File: config.mk
export PLATFORM = ihp-sg13g2
export DESIGN_NAME = sbd_fifo_mp
export DESIGN_NICKNAME = d
export VERILOG_FILES = /design/src/rtl/sbd_fifo_mp.sv
export SDC_FILE = /design/constraint.sdc
export NUM_CORES = 1
export LEC_CHECK = 0
export ABC_AREA = 0
export BUFFER_PORTS_ARGS = -buffer_cell sg13g2_buf_1
export CORE_ASPECT_RATIO = 2
export CORE_MARGIN = 30
export CORE_UTILIZATION = 35
export DETAILED_ROUTE_END_ITERATION = 8
export SKIP_CTS_REPAIR_TIMING = 1
export SYNTH_ARGS = -nofsm -noshare
export SYNTH_HDL_FRONTEND = slang
export SYNTH_SLANG_ARGS = --single-unit
File: constraint.sdc
create_clock -name clk_i -period 2 [get_ports clk_i]
set_input_delay 0.2 -clock clk_i [delete_from_list [all_inputs] [get_ports clk_i]]
set_output_delay 0.2 -clock clk_i [all_outputs]
set_load 0.01 [all_outputs]
File: src/rtl/sbd_fifo_mp.sv
// sbd_fifo_mp: multi-port in-order scoreboard FIFO holding pipeline-tag/PC
// records between issue and commit. Up to NPush entries enter and up to NPop
// entries leave per cycle. The push group is granted all-or-nothing, and the
// oldest NPop entries are always presented as a head window. A flush empties
// the queue in one cycle. Protocol errors leave sticky flags behind.
module sbd_fifo_mp #(
   parameter int Depth = 8,
   parameter int Width = 37,
   parameter int NPush = 2,
   parameter int NPop  = 2,
   parameter int CntW  = $clog2(Depth + 1)
) (
   input  logic                   clk_i,
   input  logic                   rst_i,
   input  logic [NPush-1:0]       push_valid_i,
   input  logic [NPush*Width-1:0] push_data_i,
   output logic                   push_gnt_o,
   input  logic [NPop-1:0]        pop_i,
   output logic [NPop*Width-1:0]  rd_data_o,
   output logic [NPop-1:0]        rd_valid_o,
   input  logic                   flush_i,
   output logic [CntW-1:0]        count_o,
   output logic [CntW-1:0]        free_o,
   output logic                   full_o,
   output logic                   empty_o,
   output logic [1:0]             err_o
);

   // Depth is a power of two, so pointer arithmetic wraps by truncation.
   localparam int PtrW = (Depth > 1) ? $clog2(Depth) : 1;

   // Lane masks are zero-extended to four bits (the largest lane count)
   // so that one helper serves both ports.
   function automatic logic [2:0] ones4(input logic [3:0] m);
      logic [2:0] n;
      n = 3'd0;
      for (int i = 0; i < 4; i++) begin
         n = n + {2'b00, m[i]};
      end
      return n;
   endfunction

   // A lane mask is contiguous from lane 0 exactly when it has the form 0..01..1.
   // Adding one to such a mask clears all of its set bits.
   function automatic logic contig4(input logic [3:0] m);
      return ((m & (m + 4'd1)) == 4'd0);
   endfunction

   logic [Width-1:0] mem [Depth];
   logic [PtrW-1:0]  rd_ptr;
   logic [PtrW-1:0]  wr_ptr;
   logic [CntW-1:0]  count;
   logic [1:0]       err;

   logic [CntW-1:0]  npush;
   logic [CntW-1:0]  npop;
   logic [CntW-1:0]  free;
   logic             push_contig;
   logic             pop_contig;
   logic             push_gnt;
   logic             pop_legal;
   logic             pop_under;
   logic [PtrW-1:0]  wr_addr [NPush];
   logic [NPush-1:0] wr_en;

   // Decode lane requests. Grant and legality are judged against the
   // occupancy at the start of the cycle, so same-cycle pops never make
   // room for a push.
   always_comb begin
      npush       = CntW'(ones4(4'(push_valid_i)));
      npop        = CntW'(ones4(4'(pop_i)));
      push_contig = contig4(4'(push_valid_i));
      pop_contig  = contig4(4'(pop_i));
      free        = CntW'(Depth) - count;
      push_gnt    = push_contig && (npush != '0) && (npush <= free) && !flush_i;
      pop_legal   = pop_contig && (npop <= count) && !flush_i;
      pop_under   = pop_contig && (npop > count) && !flush_i;
   end

   // Each granted lane k writes at wr_ptr+k. A group may wrap past the end of the array.
   always_comb begin
      for (int k = 0; k < NPush; k++) begin
         wr_addr[k] = wr_ptr + PtrW'(k);
         wr_en[k]   = push_gnt && push_valid_i[k];
      end
   end

   // Storage array. Its contents are not reset, and stale data is masked by rd_valid_o.
   always_ff @(posedge clk_i) begin
      for (int k = 0; k < NPush; k++) begin
         if (wr_en[k]) begin
            mem[wr_addr[k]] <= push_data_i[k*Width +: Width];
         end
      end
   end

   // Pointers and occupancy. Reset beats flush, and flush beats normal traffic.
   always_ff @(posedge clk_i) begin
      if (rst_i) begin
         rd_ptr <= '0;
         wr_ptr <= '0;
         count  <= '0;
      end else if (flush_i) begin
         rd_ptr <= '0;
         wr_ptr <= '0;
         count  <= '0;
      end else begin
         if (push_gnt) begin
            wr_ptr <= wr_ptr + PtrW'(npush);
         end
         if (pop_legal) begin
            rd_ptr <= rd_ptr + PtrW'(npop);
         end
         count <= count + (push_gnt ? npush : '0) - (pop_legal ? npop : '0);
      end
   end

   // Sticky error flags: [0] popping more than is held, [1] a gap in a lane mask.
   // Flush ignores both ports, so a flush cycle never raises a flag.
   always_ff @(posedge clk_i) begin
      if (rst_i) begin
         err <= 2'b00;
      end else if (!flush_i) begin
         err[0] <= err[0] | pop_under;
         err[1] <= err[1] | !push_contig | !pop_contig;
      end
   end

   // Head window: lane k shows the k-th-oldest entry and is valid while count exceeds k.
   always_comb begin
      for (int k = 0; k < NPop; k++) begin
         rd_data_o[k*Width +: Width] = mem[rd_ptr + PtrW'(k)];
         rd_valid_o[k]               = (count > CntW'(k));
      end
   end

   // Status outputs are taken from registered state. The grant is the only combinational path.
   always_comb begin
      push_gnt_o = push_gnt;
      count_o    = count;
      free_o     = free;
      full_o     = (count == CntW'(Depth));
      empty_o    = (count == '0);
      err_o      = err;
   end

endmodule

==> run metrics, run 1 <==
CP max FO 8; headroom to the max-slew limit 85.5%; DRC 0; CP Cell Sequence nor3_2 > a221oi_1 > buf_2 > a21oi_2 > buf_2 > nor3_2 > nor2_2 > buf_2 > nand2_1 > nand2_1; commonest non-fill, non-tap cell in the layout nand2_1; MaxCap Viol Count 0; Die W 281 um; Worst-Skew Late Latency 0.28 ns; final worst slack 0.113 ns; CTS Buf Count 48; CTS tree done; core area 0.0968 mm2; slew at the pin closest to its max-slew limit 0.363 ns; layout net count 2416; row cnt 116; CP startpoint kind flop; Routed Wire Length 97.3 mm; routed len/inst 41.7 um; grt ovf 0; Worst-path clk slew 0.02 ns; sequential-to-total area share from yosys stat 44.6%; Leakage 3810 nW; share of cells above drive strength 1 9.55%; status finished clean; maximum number of pins on one net before global-route repair 9; Starting DRT DRC Count 1437; RePlAce Congestion 0.528; FMAX 530 MHz; Area Overhead vs Synth 14.6%; Detail Placement HPWL 77.4 mm; peak supply drop 6800 uV; top routing layer in use Metal5; Synth Warn # 1; Cell variety after synth 33; post-synth top area share 44.6%; min Tclk post-route 1.89 ns; R2R setup slack 0.11 ns; most used cell along the critical path buf_2; global-route wire length before repair 137 mm; clock sink total 311; Total GRT Usage 8.76%; TAP cells 0; H-tree depth 3; num ports 170; Syn Inst Count 1772; Crit path arrival time 2.04 ns; Finished Core Util 40.5%; pre-CTS setup slack -0.0314 ns; final hold viol count 0; CP endpoint kind flop; worst min-delay path category input pin to flop; Die H 502 um; Synth Cell Area 0.0342 mm2; placed cell count 2269; Pwr per Cell Area 458 mW/mm2; CP Class flop to flop; most frequent cells in the layout nand2_1 (549), buf_1 (340), tiehi (311), dfrbpq_1 (309), a22oi_1 (297); Metal4 wire length 8.58 mm; initial antenna violation count 1; CTS Buffer Depth 3; Via Count 16.4k; Finished Layout Cells 2335; slowest stage delay, CP 0.28 ns; FF+latch count, synth 311; synth top area cells dfrbpq_1 (45%), mux4_1 (16%), nand2_1 (12%), a22oi_1 (9.4%), mux2_1 (4.0%); DR vias/cell 7.04; antenna diode count 0; clk root buf buf_16; Starting Density 35.3%; slowest CP cell nor2_2; syn avg cell area 19.3 um2; Metal2 WL 51.5 mm; First-pass DRT Iterations 4; crit share post-route 94.4%; Critical Path RT 2.15 ns; number of I/O port buffers 169; Final Max Tran Viols 0; Post-DRT Antenna Nets 0; Fillers 5940; final setup fails 0; Final Skew 0.00606 ns; max-fanout violation count 0; Metal3 wire length 37.2 mm; die area 0.141 mm2; Synth area leader dfrbpq_1; vias in the first global route 15.7k
==> worst max-delay path: cells and delay by family, from the launching register on <==
family,cells,cell delay (ns)
flops,1,0.23
compound gates,2,0.29
simple gates,5,0.65
buf+inv,3,0.58
==> power breakdown <==
group	total (mW)	internal (mW)	switching, mW
logic	2.19	1.11	1.08
clock network	5.53	3.57	1.95
registers	10.2	9.65	0.585
total	17.9	14.3	3.62
==> flip-flops by register name, indices dropped and copies added (netlist names), named ones only <==
signal / count
mem: 296
count_o: 4
rd_ptr: 3
wr_ptr: 3
err_o: 2
==> per-layer routing <==
layer	vias to the layer above	GRT usage, %
Metal1	7582	-
Metal5	-	0
Metal3	927	11.6
Metal4	10	0.826
Metal2	7923	24.0
==> path summary, 6_finish.rpt <==
path | start | to | cells past startpoint
worst min-delay path | rst_i | err_o[0] | 2
worst max-delay path | count_o[1] | mem[3][16] | 10
worst min register to register | err_o[0] | err_o[0] | 2
worst max register to register | count_o[1] | mem[3][16] | 10
==> through the flow <==
stage               power [mW]  setup TNS (ns)  hold WS [ns]  cell area (um2)
finish                    17.9               0        0.0674            39200
global placement          12.4         -0.0331         0.279            36800
detailed placement        12.5          -0.120         0.283            36800
global route              18.5          -0.124        0.0169            39200
floorplan                 11.6               0         0.256            36500
CTS                       18.0           -1.54        0.0250            39000
==> synthesized netlist by cell type (all sizes together) <==
library cell	n
mux4	148
and2	6
mux2	76
nor2	29
nand3b	1
nand2	599
or2	1
nand3	3
dfrbpq	311
a221oi	2
xnor2	9
nor2b	5
xor2	4
a21o	1
buf	232
nor3	11
inv	10
a21oi	9
a22oi	297
nor4	3
o21ai	7
nand2b	5
or3	2
tiehi	1
==> area by class of cell <==
cell class              instances  area (um2)  area share [%]
tie cells                     311        2260            5.76
flip-flops and latches        311       15200            38.9
inverters                      10        54.4           0.139
clock inverters                 1        5.44          0.0139
multi-input cells            1218       15900            40.5
clock buffers                  49        2220            5.67
repair buffers                435        3570            9.10
==> cell families (layout without fill, tap and decap cells) <==
kind of cell | Yosys count | after routing | share of synthesized area (%)
xor+xnor | 13 | 13 | 0.552
other cells | 1 | 311 | 0.0212
compound gates | 316 | 316 | 9.98
flops | 311 | 311 | 44.6
simple gates | 665 | 665 | 15.3
mux | 224 | 224 | 20.5
buf+inv | 242 | 495 | 9.05
Note: power is estimated with default switching activity, not from simulation.
==> run 2: changes to the inputs <==
--- a/config.mk
+++ b/config.mk
@@ -8,3 +8,4 @@
 export ABC_AREA = 0
-export BUFFER_PORTS_ARGS = -buffer_cell sg13g2_buf_1
+export BUFFER_PORTS_ARGS = -buffer_cell sg13g2_buf_2
+export CAP_MARGIN = 20
 export CORE_ASPECT_RATIO = 2
==> constraint.sdc (replaced) <==
create_clock -name clk_i -period 2 [get_ports clk_i]
set_input_delay 0.1 -clock clk_i [delete_from_list [all_inputs] [get_ports clk_i]]
set_output_delay 0.1 -clock clk_i [all_outputs]
set_load 0.01 [all_outputs]
==> run 2 against run 1 <==
  * Sequential share of layout area fell by 0.12 points
  * Final area rose by 0.28%
  * Via count fell by 2.1%
  * Cell count fell by 0.81%
  * Clock power barely moved
  * Critical path depth did not move
  * Hold slack improved by 0.0072 ns
  * Critical endpoint is now mem[1][32]
==> run metrics, run 2 (same netlist as run 1, synthesis figures left out) <==
Via Count 16.1k (-2.1%); CP startpoint kind flop; clock sink total 311 (unchanged); core area 0.0968 mm2 (unchanged); min Tclk post-route 1.90 ns (+0.0126 ns); CTS Buf Count 48 (unchanged); headroom to the max-slew limit 82.4% (-3.1 points); CP Cell Sequence nor3_2 > buf_1 > a21oi_1 > a21oi_2 > buf_2 > nor4_2 > buf_2 > buf_1 > a22oi_1 > nand2_1; global-route wire length before repair 133 mm (-2.7%); final instance area 0.0393 mm2 (+0.28%); max reg flops 296 (unchanged); worst min-delay path category input pin to flop; final setup fails 0 (unchanged); unrepaired setup endpoints after global routing true; H-tree depth 3 (unchanged); TAP cells 0 (unchanged); antenna diode count 0 (unchanged); Worst-Skew Late Latency 0.28 ns (about the same); commonest non-fill, non-tap cell in the layout nand2_1; pre-CTS setup slack 0.0103 ns (+0.0417 ns); row cnt 116 (unchanged); CP endpoint kind flop; DR vias/cell 6.95 (-1.3%); number of I/O port buffers 169 (unchanged); First-pass DRT Iterations 5 (+1); Total GRT Usage 8.47% (-0.29 points); Fin Setup TNS 0 ns (unchanged); die area 0.141 mm2 (unchanged); Post-DRT Antenna Nets 0 (unchanged); max-fanout violation count 0 (unchanged); Fillers 5906 (-0.57%); MaxCap Viol Count 0 (unchanged); routed len/inst 40.4 um (-3.1%); final hold viol count 0 (unchanged); peak supply drop 38600 uV (+470%); Final Skew 0.00714 ns (+0.00108 ns); Area Overhead vs Synth 15.0%; Detail Placement HPWL 73.5 mm (-5.0%); WHS 0.0746 ns (+0.00719 ns); initial antenna violation count 0 (-1); CTS Buffer Depth 3 (unchanged); Finished Layout Cells 2316 (-0.81%); Die H 502 um (unchanged); DRC 0 (unchanged); maximum number of pins on one net before global-route repair 9 (unchanged); Leakage 3810 nW (+0.13%); placed cell count 2249 (-0.88%); Finished Core Util 40.6% (+0.11 points); slowest CP cell buf_1; layout net count 2397 (-0.79%); Pwr per Cell Area 458 mW/mm2 (about the same); Pwr Total 18.0 mW (+0.36%); DP Area 0.0369 mm2 (+0.17%); crit share post-route 95.0% (+0.63 points); CTS tree done; CP Class flop to flop; grt ovf 0 (unchanged); Crit path arrival time 2.06 ns (+0.02 ns); FMAX 526 MHz (-0.66%); clk root buf buf_16; Die W 281 um (unchanged); slowest stage delay, CP 0.28 ns (about the same); Starting Density 35.3% (unchanged); RePlAce Congestion 0.526 (-0.30%); Worst-path clk slew 0.03 ns (about the same); final worst slack 0.100 ns (-0.0126 ns); Starting DRT DRC Count 1442 (+0.35%); share of cells above drive strength 1 16.3% (+6.7 points); CP max FO 8 (unchanged); status finished clean; slew at the pin closest to its max-slew limit 0.442 ns (+0.0784 ns); Final Max Tran Viols 0 (unchanged); num ports 170 (unchanged); vias in the first global route 15.8k (+0.45%); Routed Wire Length 93.5 mm (-3.9%); most frequent cells in the layout nand2_1 (549), dfrbpq_1 (311), tiehi (311), a22oi_1 (297), buf_2 (230); Critical Path RT 2.16 ns (about the same)
run 2: changes by cell type in the layout (fill, tap and decap cells not counted):
| cell | change |
|---|---|
| buf_1 | -176 |
| buf_4 | -5 |
| dfrbpq_2 | -2 |
| buf_2 | +162 |
| dlygate4sd3_1 | +1 |
| buf_8 | -1 |
| dfrbpq_1 | +2 |
run 2: path summary, 6_finish.rpt:
kind | slack [ns] | cells past startpoint | to | startpoint
worst max-delay path | 0.10 | 10 | mem[1][32] | count_o[0]
worst min-delay path | 0.07 | 4 | err_o[1] | flush_i
worst max register to register | 0.10 | 10 | mem[1][32] | count_o[0]
worst min register to register | 0.29 | 2 | err_o[0] | err_o[0]
run 2: per-layer routing:
| metal | GRT usage [%] | wire (um) |
|---|---|---|
| Metal3 | 11.6 | 36700 |
| Metal4 | 0.678 | 7320 |
| Metal2 | 22.9 | 49400 |
| Metal5 | 0 | 81 |
run 2: final cells by class:
cell class | count | area (um2) | area share (%)
repair buffers | 416 | 3680 | 9.36
multi-input cells | 1218 | 15900 | 40.4
tie cells | 311 | 2260 | 5.74
flip-flops and latches | 311 | 15200 | 38.7
clock inverters | 1 | 5.44 | 0.0138
clock buffers | 49 | 2220 | 5.65
inverters | 10 | 54.4 | 0.138
run 2: worst max-delay path: cells and delay by family, from the launching register on:
family | cells | cell delay [ns]
buf+inv | 4 | 0.81
compound gates | 3 | 0.41
simple gates | 3 | 0.29
flops | 1 | 0.26
run 2: power breakdown:
| group | internal, mW | switching, mW |
|---|---|---|
| registers | 9.64 | 0.549 |
| clock network | 3.57 | 1.96 |
| logic | 1.20 | 1.08 |
| total | 14.4 | 3.59 |
==> run 3: changes to the inputs <==
Settings changed: CORE_ASPECT_RATIO 2 to 1.2, CTS_BUF_LIST set to sg13g2_buf_4.
Clock period 2 ns to 1.83 ns, I/O delays scaled along.
==> run 3 against run 2 <==
  * Cell count is 6.6% higher
  * Utilization rose by 0.77 points
  * First-iteration DRC count down 29%
  * Hold slack got worse by 0.027 ns
  * Final area up 2.1%
  * Count of clock-buffer cells in the layout increased by 16
  * Routed wire length down 2.9%
==> run metrics, run 3 (same netlist as run 1, synthesis figures left out) <==
clock sink total 311 (unchanged); Die H 402 um (-20%); final setup fails 0 (unchanged); commonest non-fill, non-tap cell in the layout nand2_1; CP endpoint kind flop; Finished Core Util 41.4% (+0.77 points); Starting Density 35.3% (-0.066 points); First-pass DRT Iterations 4 (-1); CP Class flop to flop; FMAX 582 MHz (+11%); vias in the first global route 15.7k (-0.56%); routed len/inst 36.8 um (-9.0%); row cnt 90 (-22%); share of cells above drive strength 1 19.1% (+2.8 points); maximum number of pins on one net before global-route repair 9 (unchanged); Finished Layout Cells 2470 (+6.6%); final hold viol count 0 (unchanged); Starting DRT DRC Count 1021 (-29%); Final Skew 0.0220 ns (+0.0148 ns); Worst-Skew Late Latency 0.46 ns (+0.18 ns); TAP cells 0 (unchanged); Worst-path clk slew 0.05 ns (+0.02 ns); clk root buf buf_4; Final Max Tran Viols 0 (unchanged); Fillers 5920 (+0.24%); layout net count 2518 (+5.0%); worst min-delay path category input pin to flop; Pwr Total 16.9 mW (-6.4%); headroom to the max-slew limit 87.1% (+4.7 points); core area 0.0970 mm2 (+0.19%); status finished clean; DRC 0 (unchanged); WHS 0.0475 ns (-0.0271 ns); CTS Buf Count 64 (+33%); CP startpoint kind flop; Area Overhead vs Synth 17.4%; Die W 345 um (+23%); min Tclk post-route 1.72 ns (-0.182 ns); Critical Path RT 2.16 ns (about the same); Crit path arrival time 2.05 ns (about the same); Via Count 15.8k (-1.6%); global-route wire length before repair 130 mm (-2.4%); Routed Wire Length 90.8 mm (-2.9%); peak supply drop 32300 uV (-16%); max reg flops 296 (unchanged); antenna diode count 0 (unchanged); Pwr per Cell Area 420 mW/mm2 (-8.3%); CTS tree done; die area 0.139 mm2 (-1.5%); H-tree depth 3 (unchanged); max-fanout violation count 0 (unchanged); Leakage 3760 nW (-1.2%); crit share post-route 93.8% (-1.1 points); pre-CTS setup slack -0.0438 ns (-0.0541 ns); DR vias/cell 6.41 (-7.7%); grt ovf 0 (unchanged); Post-DRT Antenna Nets 0 (unchanged); final worst slack 0.113 ns (+0.0122 ns); most frequent cells in the layout nand2_1 (549), tiehi (311), dfrbpq_1 (308), a22oi_1 (297), buf_2 (257); MaxCap Viol Count 0 (unchanged); Total GRT Usage 8.31% (-0.17 points); num ports 170 (unchanged); slew at the pin closest to its max-slew limit 0.323 ns (-0.119 ns); CP max FO 8 (unchanged); initial antenna violation count 0 (unchanged); CTS Buffer Depth 3 (unchanged); Detail Placement HPWL 70.1 mm (-4.7%); placed cell count 2266 (+0.76%); number of I/O port buffers 169 (unchanged); RePlAce Congestion 0.524 (-0.38%)
## run 3: cell count changes in the layout (fill, tap and decap cells not counted), moves of 3 or more
cell / previous run / this run
dlygate4sd3_1: 1 / 79
dfrbpq_2: 0 / 3
inv_2: 0 / 14
dfrbpq_1: 311 / 308
buf_16: 49 / 0
buf_2: 230 / 257
buf_8: 9 / 24
buf_4: 12 / 92
inv_4: 0 / 3
inv_1: 11 / 27
buf_1: 164 / 134
## run 3: stage by stage
step	TNS, ns	instance area, um2
3_3_place_gp	-0.0118	37200
3_5_place_dp	-0.576	37200
6_report	0	40100
2_1_floorplan	0	36500
4_1_cts	-9.93	38400
5_1_grt	-0.241	40100
## run 3: cell type report
cell class                      instances  area (um2)  area share (%)
Multi-Input combinational cell       1218       15900            39.5
Inverter                               10        54.4           0.136
Timing Repair Buffer                  521        5550            13.8
Tie cell                              311        2260            5.62
Sequential cell                       311       15200            38.0
Clock buffer                           65         943            2.35
Clock inverter                         34         227           0.565
## run 3: path summary, 6_finish.rpt
check	startpoint	endpoint	slack [ns]	cells past startpoint
max reg2reg	count_o[0]	mem[5][3]	0.11	10
min	pop_i[1]	flop	0.05	5
max	count_o[0]	mem[5][3]	0.11	10
min reg2reg	mem[5][20]	mem[5][20]	0.30	2
## run 3: report_power, final
part	internal, mW	switching, mW
sequential	10.5	0.589
clock	1.39	1.81
combinational	1.41	1.17
total	13.3	3.57
## run 3: worst max-delay path, stage by stage, from the launching register on
cell	delay (ns)
dfrbpq_1	0.20
nor2b_1	0.08
a221oi_1	0.22
buf_1	0.17
nand3_1	0.12
buf_4	0.12
nor2_2	0.10
buf_2	0.20
buf_2	0.21
a22oi_1	0.12
nand2_1	0.05
## run 3: metal layers
| metal | vias to the layer above | wire length, um | track usage (%) |
|---|---|---|---|
| Metal5 | - | 71 | 0 |
| Metal4 | 6 | 3750 | 0.199 |
| Metal3 | 494 | 39700 | 13.0 |
| Metal2 | 7540 | 47300 | 20.8 |
| Metal1 | 7803 | - | - |
